--- src/rtl/acquire_trig_pkg.sv ---
`default_nettype none
// +----------------------------------------------------------------------+
// | Module  : acquire_pkg                                                |
// | Brief   : Shared state, mode and edge encodings for acquire_trig.    |
// | Revision: 1.0                                                        |
// +----------------------------------------------------------------------+
package acquire_pkg;

  typedef enum logic [1:0] {
    IDLE    = 2'd0,
    ARM     = 2'd1,
    CAPTURE = 2'd2,
    DONE    = 2'd3
  } acq_state_e;

  localparam logic MODE_SCOPE = 1'b0;
  localparam logic MODE_LA    = 1'b1;
  localparam logic EDGE_FALL  = 1'b0;
  localparam logic EDGE_RISE  = 1'b1;

endpackage
`default_nettype wire

--- src/rtl/acquire_trig_if.sv ---
`default_nettype none
// +----------------------------------------------------------------------+
// | Module  : acquire_trig_if                                            |
// | Brief   : Control, ADC and RAM-write signals of the capture engine.  |
// | Revision: 1.0                                                        |
// +----------------------------------------------------------------------+
interface acquire_trig_if #(
  parameter int DATA_W = 8,
  parameter int ADDR_W = 10
);
  logic              grant;
  logic              abort;
  logic              mode;
  logic              trig_en;
  logic              trig_edge;
  logic [DATA_W-1:0] threshold;
  logic [DATA_W-1:0] adc_data;
  logic              done;
  logic              busy;
  logic [ADDR_W-1:0] wr_addr;
  logic [DATA_W-1:0] wr_data;
  logic              wr_en;

  modport master (
    output grant, abort, mode, trig_en, trig_edge, threshold, adc_data,
    input  done, busy, wr_addr, wr_data, wr_en
  );

  modport slave (
    input  grant, abort, mode, trig_en, trig_edge, threshold, adc_data,
    output done, busy, wr_addr, wr_data, wr_en
  );
endinterface
`default_nettype wire

--- src/rtl/acquire_trig_trigger.sv ---
`default_nettype none
// +----------------------------------------------------------------------+
// | Module  : acq_trigger                                                |
// | Brief   : Latched threshold compare and edge-crossing trigger.       |
// | Revision: 1.0                                                        |
// +----------------------------------------------------------------------+
module acq_trigger
  import acquire_pkg::*;
#(
  parameter int DATA_W = 8
) (
  input  wire logic              clk,
  input  wire logic              rst_n,
  input  wire logic              load,
  input  wire logic              clr,
  input  wire logic              arm,
  input  wire logic              trig_en,
  input  wire logic              trig_edge,
  input  wire logic [DATA_W-1:0] threshold_in,
  input  wire logic [DATA_W-1:0] adc_data,
  output logic                   above,
  output logic                   trig
);

  logic [DATA_W-1:0] r_thr;
  logic              r_prev;
  logic              r_prev_vld;
  logic              w_edge_hit;

  assign above = (adc_data >= r_thr);

  assign w_edge_hit = (trig_edge == EDGE_RISE) ? (!r_prev && above)
                                               : (r_prev && !above);

  // The first ARM cycle only seeds r_prev, so an edge cannot fire on it.
  assign trig = arm && (!trig_en || (r_prev_vld && w_edge_hit));

  always_ff @(posedge clk or negedge rst_n) begin
    if (!rst_n) begin
      r_thr      <= '0;
      r_prev     <= 1'b0;
      r_prev_vld <= 1'b0;
    end else if (clr) begin
      r_prev     <= 1'b0;
      r_prev_vld <= 1'b0;
    end else if (load) begin
      r_thr      <= threshold_in;
      r_prev     <= 1'b0;
      r_prev_vld <= 1'b0;
    end else if (arm) begin
      r_prev     <= above;
      r_prev_vld <= 1'b1;
    end
  end

endmodule
`default_nettype wire

--- src/rtl/acquire_trig.sv ---
`default_nettype none
// +----------------------------------------------------------------------+
// | Module  : acquire_trig                                               |
// | Brief   : Triggered capture engine filling the sample RAM once.      |
// | Revision: 1.0                                                        |
// +----------------------------------------------------------------------+
module acquire_trig
  import acquire_pkg::*;
#(
  parameter int DATA_W = 8,
  parameter int ADDR_W = 10
) (
  input  wire logic   clk,
  input  wire logic   rst_n,
  acquire_trig_if.slave bus
);

  localparam int BIT_W = (DATA_W > 1) ? $clog2(DATA_W) : 1;

  localparam logic [1:0] c_st_idle    = IDLE;
  localparam logic [1:0] c_st_arm     = ARM;
  localparam logic [1:0] c_st_capture = CAPTURE;
  localparam logic [1:0] c_st_done    = DONE;

  logic [1:0]        r_state;
  logic              r_mode;
  logic              r_trig_en;
  logic              r_trig_edge;
  logic [ADDR_W-1:0] r_widx;
  logic              r_full;
  logic [BIT_W-1:0]  r_bitcnt;
  logic [DATA_W-1:0] r_shift;
  logic              r_wr_en;
  logic [ADDR_W-1:0] r_wr_addr;
  logic [DATA_W-1:0] r_wr_data;
  logic              r_done;

  logic              w_accept;
  logic              w_arm;
  logic              w_above;
  logic              w_trig;
  logic              w_capture;
  logic              w_word_done;
  logic [DATA_W-1:0] w_la_word;
  logic [DATA_W-1:0] w_word;

  assign w_accept = (r_state == c_st_idle) && bus.grant && !bus.abort;
  assign w_arm    = (r_state == c_st_arm) && !bus.abort;

  acq_trigger #(
    .DATA_W (DATA_W)
  ) u_trigger (
    .clk          (clk),
    .rst_n        (rst_n),
    .load         (w_accept),
    .clr          (bus.abort),
    .arm          (w_arm),
    .trig_en      (r_trig_en),
    .trig_edge    (r_trig_edge),
    .threshold_in (bus.threshold),
    .adc_data     (bus.adc_data),
    .above        (w_above),
    .trig         (w_trig)
  );

  // The trigger sample itself is captured, then one sample per CAPTURE cycle.
  assign w_capture = !bus.abort &&
                     ((w_arm && w_trig) || ((r_state == c_st_capture) && !r_full));

  always_comb begin
    w_la_word           = r_shift;
    w_la_word[r_bitcnt] = w_above;
  end

  assign w_word_done = w_capture &&
                       ((r_mode == MODE_SCOPE) || (r_bitcnt == BIT_W'(DATA_W - 1)));
  assign w_word      = (r_mode == MODE_SCOPE) ? bus.adc_data : w_la_word;

  always_ff @(posedge clk or negedge rst_n) begin
    if (!rst_n) begin
      r_state     <= c_st_idle;
      r_mode      <= MODE_SCOPE;
      r_trig_en   <= 1'b0;
      r_trig_edge <= EDGE_FALL;
      r_widx      <= '0;
      r_full      <= 1'b0;
      r_bitcnt    <= '0;
      r_shift     <= '0;
      r_wr_en     <= 1'b0;
      r_wr_addr   <= '0;
      r_wr_data   <= '0;
      r_done      <= 1'b0;
    end else begin
      r_wr_en <= 1'b0;
      r_done  <= 1'b0;
      if (bus.abort) begin
        r_state   <= c_st_idle;
        r_widx    <= '0;
        r_full    <= 1'b0;
        r_bitcnt  <= '0;
        r_shift   <= '0;
        r_wr_addr <= '0;
      end else begin
        case (r_state)
          c_st_idle: begin
            if (bus.grant) begin
              r_state     <= c_st_arm;
              r_mode      <= bus.mode;
              r_trig_en   <= bus.trig_en;
              r_trig_edge <= bus.trig_edge;
            end
          end
          c_st_arm: begin
            if (w_trig) r_state <= c_st_capture;
          end
          c_st_capture: begin
            // r_full means the final word is on the write port this cycle.
            if (r_full) begin
              r_state   <= c_st_done;
              r_done    <= 1'b1;
              r_widx    <= '0;
              r_full    <= 1'b0;
              r_wr_addr <= '0;
            end
          end
          c_st_done: r_state <= c_st_idle;
          default:   r_state <= c_st_idle;
        endcase

        if (w_capture) begin
          if (r_mode == MODE_LA) begin
            if (w_word_done) begin
              r_bitcnt <= '0;
              r_shift  <= '0;
            end else begin
              r_bitcnt <= r_bitcnt + BIT_W'(1);
              r_shift  <= w_la_word;
            end
          end
          if (w_word_done) begin
            r_wr_en   <= 1'b1;
            r_wr_addr <= r_widx;
            r_wr_data <= w_word;
            r_widx    <= r_widx + ADDR_W'(1);
            if (&r_widx) r_full <= 1'b1;
          end
        end
      end
    end
  end

  assign bus.busy    = (r_state == c_st_arm) || (r_state == c_st_capture);
  assign bus.done    = r_done;
  assign bus.wr_en   = r_wr_en;
  assign bus.wr_addr = r_wr_addr;
  assign bus.wr_data = r_wr_data;

endmodule
`default_nettype wire

--- src/flat_wrapper.sv ---
// flat-port wrapper written by rule: the top's interface ports become plain ports
module acquire_trig_flat import acquire_pkg::*;
#(
  parameter int DATA_W = 8,
  parameter int ADDR_W = 10
)
  (clk, rst_n, bus_grant, bus_abort, bus_mode, bus_trig_en, bus_trig_edge, bus_threshold, bus_adc_data, bus_done, bus_busy, bus_wr_addr, bus_wr_data, bus_wr_en);
  acquire_trig_if #(.DATA_W(DATA_W), .ADDR_W(ADDR_W)) bus_i ();
  input  wire logic clk;
  input  wire logic rst_n;
  input wire logic [$bits(bus_i.grant)-1:0] bus_grant;
  input wire logic [$bits(bus_i.abort)-1:0] bus_abort;
  input wire logic [$bits(bus_i.mode)-1:0] bus_mode;
  input wire logic [$bits(bus_i.trig_en)-1:0] bus_trig_en;
  input wire logic [$bits(bus_i.trig_edge)-1:0] bus_trig_edge;
  input wire logic [$bits(bus_i.threshold)-1:0] bus_threshold;
  input wire logic [$bits(bus_i.adc_data)-1:0] bus_adc_data;
  output wire logic [$bits(bus_i.done)-1:0] bus_done;
  output wire logic [$bits(bus_i.busy)-1:0] bus_busy;
  output wire logic [$bits(bus_i.wr_addr)-1:0] bus_wr_addr;
  output wire logic [$bits(bus_i.wr_data)-1:0] bus_wr_data;
  output wire logic [$bits(bus_i.wr_en)-1:0] bus_wr_en;
  assign bus_i.grant = bus_grant;
  assign bus_i.abort = bus_abort;
  assign bus_i.mode = bus_mode;
  assign bus_i.trig_en = bus_trig_en;
  assign bus_i.trig_edge = bus_trig_edge;
  assign bus_i.threshold = bus_threshold;
  assign bus_i.adc_data = bus_adc_data;
  assign bus_done = bus_i.done;
  assign bus_busy = bus_i.busy;
  assign bus_wr_addr = bus_i.wr_addr;
  assign bus_wr_data = bus_i.wr_data;
  assign bus_wr_en = bus_i.wr_en;
  acquire_trig #(.DATA_W(DATA_W), .ADDR_W(ADDR_W)) u_core (.clk(clk), .rst_n(rst_n), .bus(bus_i));
endmodule
--- config.mk ---
export PLATFORM = ihp-sg13g2
export DESIGN_NAME = acquire_trig_flat
export DESIGN_NICKNAME = d
export VERILOG_FILES = /design/src/rtl/acquire_trig_pkg.sv /design/src/rtl/acquire_trig_if.sv /design/src/rtl/acquire_trig_trigger.sv /design/src/rtl/acquire_trig.sv /design/src/flat_wrapper.sv
export SDC_FILE = /design/constraint.sdc
export NUM_CORES = 1
export LEC_CHECK = 0
export ABC_AREA = 1
export BUFFER_PORTS_ARGS = -buffer_cell sg13g2_buf_2
export CAP_MARGIN = 20
export CORE_MARGIN = 17
export CORE_UTILIZATION = 40
export DETAILED_ROUTE_END_ITERATION = 8
export PLACE_DENSITY_LB_ADDON = 0.12
export SYNTH_ARGS = -nofsm -noshare
export SYNTH_HDL_FRONTEND = slang
export SYNTH_SLANG_ARGS = --single-unit
--- constraint.sdc ---
create_clock -name clk -period 4.05 [get_ports clk]
set_input_delay 0.2025 -clock clk [delete_from_list [all_inputs] [get_ports clk]]
set_output_delay 0.2025 -clock clk [all_outputs]
set_load 0.1 [all_outputs]
======== Word-level counts from Yosys, hierarchy flattened ========
Cells that the tools add are included.
cells by class
  $add $sub $neg .......................... 2
  $lt $le $gt $ge ......................... 3
  equality and inequality tests ........... 7
  muxes and demuxes ....................... 45
  bitwise operators ....................... 2
  reduce and logical (&&, ||, !) cells .... 31
operators by type and width
  kind                                                  number
  two-way mux 10 bit                                    10
  two-way mux 8 bit                                     5
  two-way mux 1 bit                                     19
  logical AND 1 bit                                     12
  two-way mux 3 bit                                     4
  adder 10 x 1 -> 10 bit (second input constant)        1
  AND reduction 10 bit                                  1
  AND reduction 3 bit                                   3
  bitwise mux 8 bit                                     1
  >= comparator 8 bit                                   1
  two-way mux 2 bit                                     4
  case mux 2 bit (4 select lines)                       1
  != test 3 x 2 -> 1 bit (second input constant)        2
  logical NOT 1 bit                                     5
  equality test 2 bit (second input constant)           2
  logical OR 1 bit                                      4
  < comparator 3 x 4 -> 1 bit (second input constant)   1
  AND reduction 2 bit                                   2
  nonzero test 2 bit                                    2
  adder 3 x 1 -> 3 bit (second input constant)          1
  demux 1 bit (select 3 bit)                            1
  equality test 3 bit (second input constant)           1
  >= comparator 3 x 1 -> 1 bit (second input constant)  1
  != test 3 bit (second input constant)                 1
  4 further kinds                                       5
word-level totals
  flip-flop bits (word level) ............. 57
  input port bits ......................... 23
  output and inout port bits .............. 21
  logic and storage cells ................. 105

======== Longest topological paths before layout ========
Gate-level depths: netlist (run 1).
  depth in word-level cells ............... 15
  mapped depth ............................ 22
  mapped depth without buffers ............ 22

======== Hierarchy ========
Synthesis (run 1) repeated with hierarchy kept, for this count alone.
second synthesis, totals
  cell total of the unflattened synthesis .. 325
  area total of the unflattened synthesis .. 4,989.2 µm²
by module, submodules not included
  module        times used  cells an instance  area each (µm²)
  acquire_trig  1           252                3,936.9
  acq_trigger   1           73                 1,052.3

======== Worst setup path after synthesis (run 1) ========
OpenSTA, ideal clock, no wires.
  path type ............................... input port to flip-flop
  from .................................... input bus_adc_data[2]
  to ...................................... register u_core.r_widx[9]
  library setup time ...................... 119 ps
  data arrival time ....................... 1,689 ps
  required time ........................... 3,931 ps
  path slack .............................. 2,242 ps
  stages on the path ...................... 22
  buffers on the path ..................... 0
  cells stage by stage .................... inv_4 nor2_1 nor2_1 nand2_1 nand2_1 nand2_1 nand2_1 nand2_2 nand2_2 nand2_2 nand2_2 nand3_1 nand2_1 nand2_1 nand2_2 nand4_1 nor3_2 nand3_1 nor3_2 nand2_1 nand2_1 nor2b_2
between the ends
  longest elaborated chain between the ends .. 14
  elaborated cells between the ends (all ways) .. 15
  classes of those cells .................. order compare (1); mux (4); reduce/logical (10)
ends and longest elaborated chain
  what                     RTL line                    text
  from (decl)              flat_wrapper.sv:17          input wire logic [$bits(bus_i.adc_data)-1:0] bus_adc_data;
  >= comparator 8 bit (*)  acquire_trig_trigger.sv:30  assign above = (adc_data >= r_thr);
  logical NOT 1 bit        acquire_trig_trigger.sv:33  : (r_prev && !above);
  logical AND 1 bit        acquire_trig_trigger.sv:33
  two-way mux 1 bit (*)    acquire_trig_trigger.sv:32  assign w_edge_hit = (trig_edge == EDGE_RISE) ? (!r_prev && above)
  logical AND 1 bit (*)    acquire_trig_trigger.sv:36  assign trig = arm && (!trig_en || (r_prev_vld && w_edge_hit));
  logical OR 1 bit (*)     acquire_trig_trigger.sv:36
  logical AND 1 bit (*)    acquire_trig_trigger.sv:36
  logical AND 1 bit (*)    acquire_trig.sv:68          ((w_arm && w_trig) || ((r_state == c_st_capture) && !r_full));
  logical OR 1 bit (*)     acquire_trig.sv:68
  logical AND 1 bit (*)    acquire_trig.sv:67          assign w_capture = !bus.abort &&
  logical AND 1 bit        acquire_trig.sv:75          assign w_word_done = w_capture &&
  two-way mux 10 bit       acquire_trig.sv:140         if (w_word_done) begin
  two-way mux 10 bit (*)   acquire_trig.sv:130         if (w_capture) begin
  two-way mux 10 bit (*)   acquire_trig.sv:96          if (bus.abort) begin
  to (signal assigned)     acquire_trig.sv:144         r_widx <= r_widx + ADDR_W'(1);
  to (decl)                acquire_trig.sv:29          logic [ADDR_W-1:0] r_widx;
Mark *: on every way between the ends. The rest lies on a longest branch, timed or not.
A chain may end at the register's enable or synchronous reset.

======== Worst setup path after layout (run 1) ========
  from .................................... register u_core.u_trigger.r_thr[2]
  to ...................................... register u_core.r_widx[9]
between the ends
  longest elaborated chain between the ends .. 14
  elaborated cells between the ends (all ways) .. 15
  classes of those cells .................. order compare (1); mux (4); reduce/logical (10)
ends and longest elaborated chain
  what                     RTL line                    text
  from (decl)              acquire_trig_trigger.sv:25  logic [DATA_W-1:0] r_thr;
  from (signal assigned)   acquire_trig_trigger.sv:47  r_thr <= threshold_in;
  >= comparator 8 bit (*)  acquire_trig_trigger.sv:30
  logical NOT 1 bit        acquire_trig_trigger.sv:33
  logical AND 1 bit        acquire_trig_trigger.sv:33
  two-way mux 1 bit (*)    acquire_trig_trigger.sv:32
  logical AND 1 bit (*)    acquire_trig_trigger.sv:36
  logical OR 1 bit (*)     acquire_trig_trigger.sv:36
  logical AND 1 bit (*)    acquire_trig_trigger.sv:36
  logical AND 1 bit (*)    acquire_trig.sv:68
  logical OR 1 bit (*)     acquire_trig.sv:68
  logical AND 1 bit (*)    acquire_trig.sv:67
  logical AND 1 bit        acquire_trig.sv:75
  two-way mux 10 bit       acquire_trig.sv:140
  two-way mux 10 bit (*)   acquire_trig.sv:130
  two-way mux 10 bit (*)   acquire_trig.sv:96
Marked as above.

==> flow_metrics.tcl, run 1 <==
set metrics [dict create \
    cts_resized 0 \
    seqCellArea_um2 2790 \
    hpwl_um 6710 \
    skew_ns 0.00745 \
    grt_pass1_wl_um 14100 \
    cts_sinks 57 \
    startpoint "u_core.u_trigger.r_thr[2]" \
    required_ns 4.26 \
    setup.worst_path.end_class "flip-flop" \
    ioPinCount 44 \
    swShare 0.299 \
    syn_area_per_cell_um2 16.2 \
    synth_area_leaders "dfrbpq_1, o21ai_1, nand2_1, mux2_1, inv_1" \
    route.metal4.wl_um 96 \
    finalSetupViolCount 0 \
    drt_iter0_drc 115 \
    power_switching_uw 602 \
    cts_buffers 17 \
    ant_nets 0 \
    peakVddDrop_v 0.00359 \
    rsz0062_at_grt "no" \
    grt_pass1_vias 2349 \
    ys_warn_count 1 \
    synth.most_common_cell "dfrbpq_1" \
    hold_buffers 0 \
    worst_pin_slew_ns 0.254 \
    synthCells 303 \
    layout-area-overhead-vs-synth_pct 18.8 \
    leakagePower_nw 388 \
    ys_types 20 \
    initial_utilization 0.421 \
    hold_viol_final 0 \
    postCtsSetupBuffers 0 \
    yosysTopAreaCell "dfrbpq_1" \
    wl_metal3_um 3900 \
    max_slew_margin 0.899 \
    final_max_slew_viol_count 0 \
    antenna_cells 0 \
    cts_root_buf "buf_4" \
    drv_fanout 1 \
    synth_top_area_share 0.570 \
    globalRouteTotalUtil 0.0599 \
    fp.coreArea_um2 11600 \
    fmax_mhz 502 \
    status "complete, but fails checks" \
    cts.clk_slew.worst_paths_ns 0.03 \
    ys.flop_type "dfrbpq_1" \
    sequentialPowerShare 0.499 \
    critPathMaxFanout 4 \
    drcViolationCount 0 \
    port_buffers 43 \
    netlist_area_um2 4900 \
    drv_cap 0 \
    wire_per_inst_um 22.1 \
    drive_gt1_frac 0.185 \
    vias 2111 \
    htreeDepth 4 \
    worstPathArrival_ns 2.20 \
    clkLatencyLatePin_ns 0.33 \
    reg2reg_from "u_core.u_trigger.r_thr[2]" \
    nNetsFinal 402 \
    seq_area_frac_synth 0.570 \
    tritoncts "done" \
    final.fill_count 704 \
    power_frac_comb 0.271 \
    grt_max_degree 17 \
    place_congestion 0.483 \
    min_from "bus_mode" \
    grt-ovfl-total 0 \
    fin_util 0.500 \
    die_w_um 145 \
    taps 0 \
    post-route-min-period_ns 1.99 \
    multiInputGateArea_um2 1770 \
    avgViaCountPerCell 5.50 \
    cp-start-kind "flip-flop" \
    die_area_um2 20900 \
    power_mw 2.01 \
    period_share 0.492 \
    wirelength_um 8480 \
    antenna_found_initial 0 \
    violations "fanout limit" \
    dr.pass1.iters 4 \
    synthTopCellsByCount "dfrbpq_1, inv_1, nand2_1" \
    clkPwrFrac 0.230 \
    power.density_nw_per_um2 346 \
    fin_setup_tns_ns 0 \
    critPathKind "flip-flop to flip-flop" \
    syn-num-nets 326 \
    metal2_length_um 4480 \
    cts_max_path_buffers 2 \
    num_rows 28 \
    hold_class "input port to flip-flop" \
    die_y_um 145 \
    ys_ff_latch 57 \
    p_int_mw 1.41 \
]
## flip-flops by register name, indices dropped and copies added (netlist names), 2 cells and up
register,flops
u_core.bus.wr_addr,10
u_core.r_widx,10
u_core.bus.wr_data,8
u_core.r_shift,8
u_core.u_trigger.r_thr,8
u_core.r_bitcnt,3
u_core.r_state,2
## power by group through the flow
stage	logic, mW	clock network (mW)	registers, mW
floorplan	0.236	0	1.19
detailed placement	0.553	0	1.01
finish	0.546	0.464	1.00
global placement	0.551	0	1.01
CTS	0.554	0.474	1.01
global route	0.592	0.502	1.02
## layer usage
layer,vias up,GRT usage,part of all wire
Metal2,890,0.144,0.53
Metal3,17,0.101,0.46
Metal4,0,0,0.011
Metal1,1204,-,-
Metal5,-,0,0
## final cells by class
cell class                      instances  share of cell area
Clock buffer                           17              0.0674
Multi-Input combinational cell        190               0.305
Sequential cell                        57               0.480
Clock inverter                          7             0.00655
Inverter                               49              0.0480
Timing Repair Buffer                   64              0.0933
## path summary, 6_finish.rpt
| check | depth (start not counted) | end | slack (ns) |
|---|---|---|---|
| worst min register to register | 2 | u_core.r_shift[3] | 0.29 |
| worst max-delay path | 21 | u_core.r_widx[9] | 2.06 |
| max in group asynchronous | 4 | u_core.bus.wr_data[0] | 3.21 |
| worst max register to register | 21 | u_core.r_widx[9] | 2.06 |
| min in group asynchronous | 1 | u_core.r_widx[8] | 0.11 |
| worst min-delay path | 3 | u_core.r_mode | 0.04 |
## logic make-up (layout without fill, tap and decap cells)
logic type             after synthesis  count (layout)  synth area share
buffers and inverters               56             137            0.0675
DFF                                 57              57             0.570
muxes                               14              14            0.0519
and+or+nand+nor                    108             108             0.181
AOI/OAI and AO/OA                   68              68             0.130
## critical path, stage by stage (launching register included)
cell and delay [ns]:
dfrbpq_1 0.20, nor2_1 0.05, nor2_1 0.06, nand2_1 0.05
nand2_1 0.03, nand2_1 0.04, nand2_1 0.04, nand2_2 0.05
nand2_2 0.04, nand2_2 0.07, nand2_2 0.03, nand3_1 0.08
nand2_1 0.05, nand2_1 0.06, nand2_2 0.06, nand4_1 0.20
nor3_2 0.17, nand3_1 0.18, nor3_2 0.17, nand2_1 0.10
nand2_1 0.05, nor2b_2 0.09
## through the flow
step	cells	setup WS [ns]	cell area (µm²)	hold slack (ns)
after floorplan	303	2.24	4900	0.268
after global routing	384	1.74	5820	0.0154
after detailed placement	360	1.96	5390	0.282
final	384	2.06	5820	0.0436
after global placement	360	2.08	5390	0.278
after CTS	384	2.03	5820	0.0298
## cells in the final DEF (no fill, tap or decap), types with 2 or more instances in the layout
cell type / instances
dfrbpq_1: 57
nand2b_1: 4
nor2_1: 23
nor2b_1: 3
a21oi_1: 20
mux2_1: 14
a22oi_1: 6
buf_2: 43
o21ai_1: 40
nand2_2: 5
nor3_1: 9
nand2_1: 46
nor3_2: 2
buf_8: 16
inv_4: 2
buf_1: 21
inv_1: 53
nand3_1: 14
a21o_1: 2
No activity file was read; power rests on OpenSTA's default activity.
==> run 2: changes to the inputs <==
==> constraint.sdc (replaced) <==
create_clock -name clk -period 1.7 [get_ports clk]
set_input_delay 0.085 -clock clk [delete_from_list [all_inputs] [get_ports clk]]
set_output_delay 0.085 -clock clk [all_outputs]
set_load 0.1 [all_outputs]
==> flow_metrics.tcl, run 2 (synthesized netlist as in run 1, its figures left out) <==
set metrics [dict create \
    max_slew_margin 0.854 \
    drt_iter0_drc 84 \
    cp-start-kind "flip-flop" \
    multiInputGateArea_um2 1820 \
    hold_viol_final 0 \
    final_max_slew_viol_count 0 \
    grt-ovfl-total 0 \
    min_from "bus_grant" \
    skew_ns 0.00338 \
    reg2reg_from "u_core.u_trigger.r_thr[2]" \
    grt_pass1_vias 2598 \
    rsz0062_at_grt "yes" \
    stdcell_area_um2 6340 \
    taps 0 \
    period_share 1.05 \
    place_congestion 0.485 \
    tritoncts "done" \
    startpoint "u_core.u_trigger.r_thr[2]" \
    layout_common_cells "dfrbpq_1, inv_1, buf_2" \
    fmax_mhz 559 \
    postPlaceCellArea_um2 5560 \
    fin_ws_ns -0.0904 \
    grt_max_degree 17 \
    worstPathArrival_ns 1.99 \
    ant_nets 0 \
    post-route-min-period_ns 1.79 \
    hold_class "input port to flip-flop" \
    leakagePower_nw 361 \
    htreeDepth 4 \
    drive_gt1_frac 0.213 \
    wirelength_um 9030 \
    die_area_um2 20900 \
    dr.pass1.iters 4 \
    wire_per_inst_um 21.1 \
    power.density_nw_per_um2 781 \
    ioPinCount 44 \
    die_y_um 145 \
    status "complete, but fails checks" \
    port_buffers 43 \
    vias 2346 \
    clkLatencyLatePin_ns 0.33 \
    antenna_cells 0 \
    finalSetupViolCount 4 \
    cts_buffers 17 \
    drcViolationCount 0 \
    layout-area-overhead-vs-synth_pct 29.5 \
    nNetsFinal 446 \
    cts_max_path_buffers 2 \
    drv_cap 0 \
    critPathMaxFanout 4 \
    num_rows 28 \
    avgViaCountPerCell 5.48 \
    hpwl_um 6730 \
    peakVddDrop_v 0.00768 \
    initial_utilization 0.421 \
    seqCellArea_um2 2800 \
    grt_pass1_wl_um 15100 \
    critPathKind "flip-flop to flip-flop" \
    worst_pin_slew_ns 0.366 \
    die_w_um 145 \
    cts_sinks 57 \
    drv_fanout 1 \
    whs_ns 0.0257 \
    fp.coreArea_um2 11600 \
    antenna_found_initial 0 \
    required_ns 1.90 \
    violations "fanout limit, setup timing" \
    globalRouteTotalUtil 0.0636 \
    layout_commonest_cell "dfrbpq_1" \
    cts_root_buf "buf_4" \
    final.fill_count 689 \
    setup.worst_path.end_class "flip-flop" \
    cts.clk_slew.worst_paths_ns 0.03 \
]
run 2: cell count changes in the layout (fill, tap and decap cells not counted), sizes merged:
cell,delta
buf,+31
dlygate4sd3,+13
run 2: critical path, stage by stage, from the launching register on:
cell      delay (ns)
dfrbpq_2        0.19
nor2_2          0.03
nor2_1          0.06
nand2_1         0.06
nand2_2         0.04
nand2_2         0.04
nand2_2         0.04
nand2_2         0.05
nand2_2         0.04
nand2_2         0.05
nand2_2         0.03
nand3_1         0.10
nand2_1         0.05
nand2_1         0.06
nand2_2         0.05
nand4_1         0.14
nor3_2          0.11
nand3_1         0.12
nor3_2          0.16
buf_1           0.12
o21ai_1         0.06
nor2b_1         0.07
run 2: cell type report:
cell class              instances  share of cell area
inverters                      49              0.0441
multi-input cells             190               0.287
clock inverters                 7             0.00601
flip-flops and latches         57               0.441
repair buffers                108               0.161
clock buffers                  17              0.0618
run 2: repair_timing:
action                                  4_1_cts  5_1_grt
pin swaps                                     3        2
setup buffers                                11        5
endpoints found under the setup margin        4       37
hold buffers                                 12        1
endpoints found under the hold margin        13        5
cloned                                        0        0
gates resized for setup                       5       12
run 2: per-stage QoR:
step                utilization  power (mW)  instances  setup slack, ns  setup TNS [ns]
floorplan                     -        3.41        303          -0.0699          -0.157
finish                    0.545        4.95        428          -0.0904          -0.241
global route              0.545        5.20        428           -0.297           -2.29
global placement          0.478        3.78        380        -0.000699       -0.000699
CTS                       0.540        4.97        427          -0.0684          -0.193
detailed placement        0.478        3.79        380          -0.0677          -0.147
run 2: worst paths after layout:
path / cells past startpoint / endpoint / slack (ns)
max: 21 / u_core.r_widx[8] / -0.09
min: 5 / u_core.r_state[0] / 0.03
max reg2reg: 21 / u_core.r_widx[8] / -0.09
min reg2reg: 2 / u_core.r_shift[3] / 0.29
max in group asynchronous: 4 / u_core.bus.wr_data[6] / 0.85
min in group asynchronous: 2 / u_core.bus.wr_addr[8] / 0.38
run 2: where the power goes:
part | total, mW | internal, mW | switching, mW
Combinational | 1.44 | 0.468 | 0.975
Clock | 1.10 | 0.719 | 0.385
Sequential | 2.40 | 2.27 | 0.129
run 2: routing by layer:
metal,GRT usage,up-vias,routed length (µm)
Metal3,0.109,24,4180
Metal1,-,1281,-
Metal4,0,0,139
Metal2,0.150,1041,4710
Metal5,0,-,0
==> run 3: changes to the inputs <==
--- a/config.mk
+++ b/config.mk
@@ -5,13 +5,12 @@
 export SDC_FILE = /design/constraint.sdc
 export NUM_CORES = 1
 export LEC_CHECK = 0
-export ABC_AREA = 1
 export BUFFER_PORTS_ARGS = -buffer_cell sg13g2_buf_2
 export CAP_MARGIN = 20
 export CORE_MARGIN = 17
 export CORE_UTILIZATION = 40
 export DETAILED_ROUTE_END_ITERATION = 8
-export PLACE_DENSITY_LB_ADDON = 0.12
+export PLACE_DENSITY = 0.65
 export SYNTH_ARGS = -nofsm -noshare
 export SYNTH_HDL_FRONTEND = slang
 export SYNTH_SLANG_ARGS = --single-unit
==> flow_metrics.tcl, run 3 <==
set metrics [dict create \
    critPathMaxFanout 8 \
    cts_root_buf "buf_4" \
    grt_pass1_vias 2497 \
    syn-num-nets 315 \
    final_max_slew_viol_count 0 \
    final.fill_count 747 \
    synth_area_leaders "dfrbpq_1, mux2_1, and2_1, nor2_1, a21oi_1" \
    nNetsFinal 410 \
    wirelength_um 9710 \
    p_int_mw 3.14 \
    rrSetupSlack_ns 0.12 \
    antenna_cells 0 \
    ys_types 29 \
    critPathKind "flip-flop to flip-flop" \
    drv_fanout 1 \
    cts_buffers 17 \
    violations "fanout limit" \
    synth-xor-area-share 0 \
    place_inst 353 \
    fmax_mhz 631 \
    status "complete, but fails checks" \
    synthMuxAreaShare 0.155 \
    hpwl_um 7280 \
    leakagePower_nw 452 \
    synth.most_common_cell "dfrbpq_1" \
    swShare 0.258 \
    port_buffers 43 \
    wl_metal3_um 4350 \
    taps 0 \
    htreeDepth 4 \
    cp.buffers_inverters 1 \
    ys_ff_latch 57 \
    worstPathArrival_ns 1.80 \
    place_congestion 0.523 \
    synth_top_area_share 0.518 \
    yosysTopAreaCell "dfrbpq_1" \
    peakVddDrop_v 0.0135 \
    sequentialPowerShare 0.510 \
    synthTopCellsByCount "dfrbpq_1, mux2_1, nor2_1" \
    grt_pass1_wl_um 15600 \
    syn_area_per_cell_um2 18.5 \
    worst_pin_slew_ns 0.437 \
    cp_cell_sequence "nor2b_2 -> nand3_1 -> nor2_1 -> or2_1 -> mux2_2 -> and2_2 -> buf_4 -> mux2_1" \
    ys.flop_type "dfrbpq_1" \
    synthCells 292 \
    fin_ws_ns 0.116 \
    required_ns 1.91 \
    drive_gt1_frac 0.173 \
    cpPeakStageDelay_ns 0.24 \
    avgViaCountPerCell 6.03 \
    clkPwrFrac 0.265 \
    grt-ovfl-total 0 \
    layout_commonest_cell "dfrbpq_1" \
    grt_max_degree 17 \
    synth_compound_area_frac 0.0831 \
    clkLatencyLatePin_ns 0.33 \
    post-route-min-period_ns 1.58 \
    globalRouteTotalUtil 0.0631 \
    die_area_um2 22500 \
    route.metal4.wl_um 197 \
    final_cells 392 \
    synth_comb_area_leader "simple AND/OR/NAND/NOR gates" \
    drv_cap 0 \
    vias 2362 \
    cts.clk_slew.worst_paths_ns 0.03 \
    layout_common_cells "dfrbpq_1, mux2_1, buf_2" \
    fin_setup_tns_ns 0 \
    tritoncts "done" \
    setup.worst_path.end_class "flip-flop" \
    die_w_um 150 \
    seq_area_frac_synth 0.518 \
    drt_iter0_drc 105 \
    hold_class "input port to flip-flop" \
    ys_warn_count 1 \
    seqCellArea_um2 2790 \
    cpMaxStageDelayCell "dfrbpq_1" \
    antenna_found_initial 0 \
    layout-area-overhead-vs-synth_pct 21.2 \
    ioPinCount 44 \
    die_y_um 150 \
    metal2_length_um 5160 \
    drcViolationCount 0 \
    max_slew_margin 0.826 \
    power_frac_comb 0.224 \
    dp_worst_setup_slack_ns 0.116 \
    multiInputGateArea_um2 2360 \
    wire_per_inst_um 24.8 \
    finalSetupViolCount 0 \
    power_switching_mw 1.09 \
    cpLargestDelayFamily "simple AND/OR/NAND/NOR gates" \
    num_rows 30 \
    power_mw 4.23 \
    skew_ns 0.00457 \
    cts_sinks 57 \
    dr.pass1.iters 4 \
    period_share 0.932 \
    cts_max_path_buffers 2 \
    power.density_nw_per_um2 647 \
    synthSimpleGateAreaFrac 0.200 \
    ant_nets 0 \
    fp.coreArea_um2 13100 \
    netlist_area_um2 5390 \
    whs_ns 0.0412 \
    hold_viol_final 0 \
    cp-start-kind "flip-flop" \
    initial_utilization 0.411 \
]
-- run 3: cell count changes after synthesis, sizes merged, moves of 10 or more --
| cell | delta |
|---|---|
| and2 | +21 |
| a21o | +10 |
| nand2 | -36 |
| mux2 | +32 |
| inv | -35 |
| o21ai | -34 |
-- run 3: worst register-to-register path, stage delays in order, from the launching register on --
cell and delay, ns:
dfrbpq_1 0.24, nor2b_2 0.18, nand3_1 0.13, nor2_1 0.14, or2_1 0.11, mux2_2 0.15, and2_2 0.19, buf_4 0.15
mux2_1 0.17
-- run 3: what timing repair did --
item	CTS	global route
endpoints found under the setup margin	0	17
hold endpoints to repair	12	0
gates resized for setup	0	1
hold buffers	12	0
setup buffers	0	3
-- run 3: metal layers --
layer | up-vias | global-route usage | share of wire
Metal1 | 1243 | - | -
Metal2 | 1081 | 0.151 | 0.53
Metal3 | 38 | 0.105 | 0.45
Metal4 | 0 | 0.00184 | 0.020
Metal5 | - | 0 | 0
-- run 3: per-stage QoR --
stage	area [µm²]	util
2_1_floorplan	5390	-
3_3_place_gp	5890	0.449
3_5_place_dp	5890	0.449
4_1_cts	6510	0.496
5_1_grt	6540	0.498
6_report	6540	0.498
-- run 3: final timing paths --
check                                       from                     to  cells after the start
max                            u_core.r_state[0]  u_core.bus.wr_addr[9]                      8
min                              bus_adc_data[2]  u_core.bus.wr_data[2]                      4
max reg2reg                    u_core.r_state[0]  u_core.bus.wr_addr[9]                      8
min reg2reg                u_core.bus.wr_addr[0]  u_core.bus.wr_addr[0]                      2
max in group asynchronous                  rst_n     u_core.r_trig_edge                      4
min in group asynchronous                  rst_n      u_core.r_shift[0]                      2
-- run 3: cells by family (layout without fill, tap and decap cells) --
| kind of cell | Yosys count | after routing |
|---|---|---|
| AOI/OAI and AO/OA | 42 | 42 |
| muxes | 46 | 46 |
| DFF | 57 | 57 |
| and+or+nand+nor | 119 | 119 |
| buffers and inverters | 28 | 128 |
-- run 3: layout make-up --
class / count / area share
clock buffers: 17 / 0.0600
clock inverters: 7 / 0.00583
inverters: 14 / 0.0117
multi-input cells: 207 / 0.362
flip-flops and latches: 57 / 0.427
repair buffers: 90 / 0.134
-- run 3: power groups by stage --
stage | combinational, mW | clock [mW] | sequential (mW)
global placement | 0.921 | 0 | 2.17
global route | 1.01 | 1.22 | 2.18
detailed placement | 0.926 | 0 | 2.18
floorplan | 0.424 | 0 | 2.45
finish | 0.949 | 1.12 | 2.16
CTS | 0.947 | 1.15 | 2.16
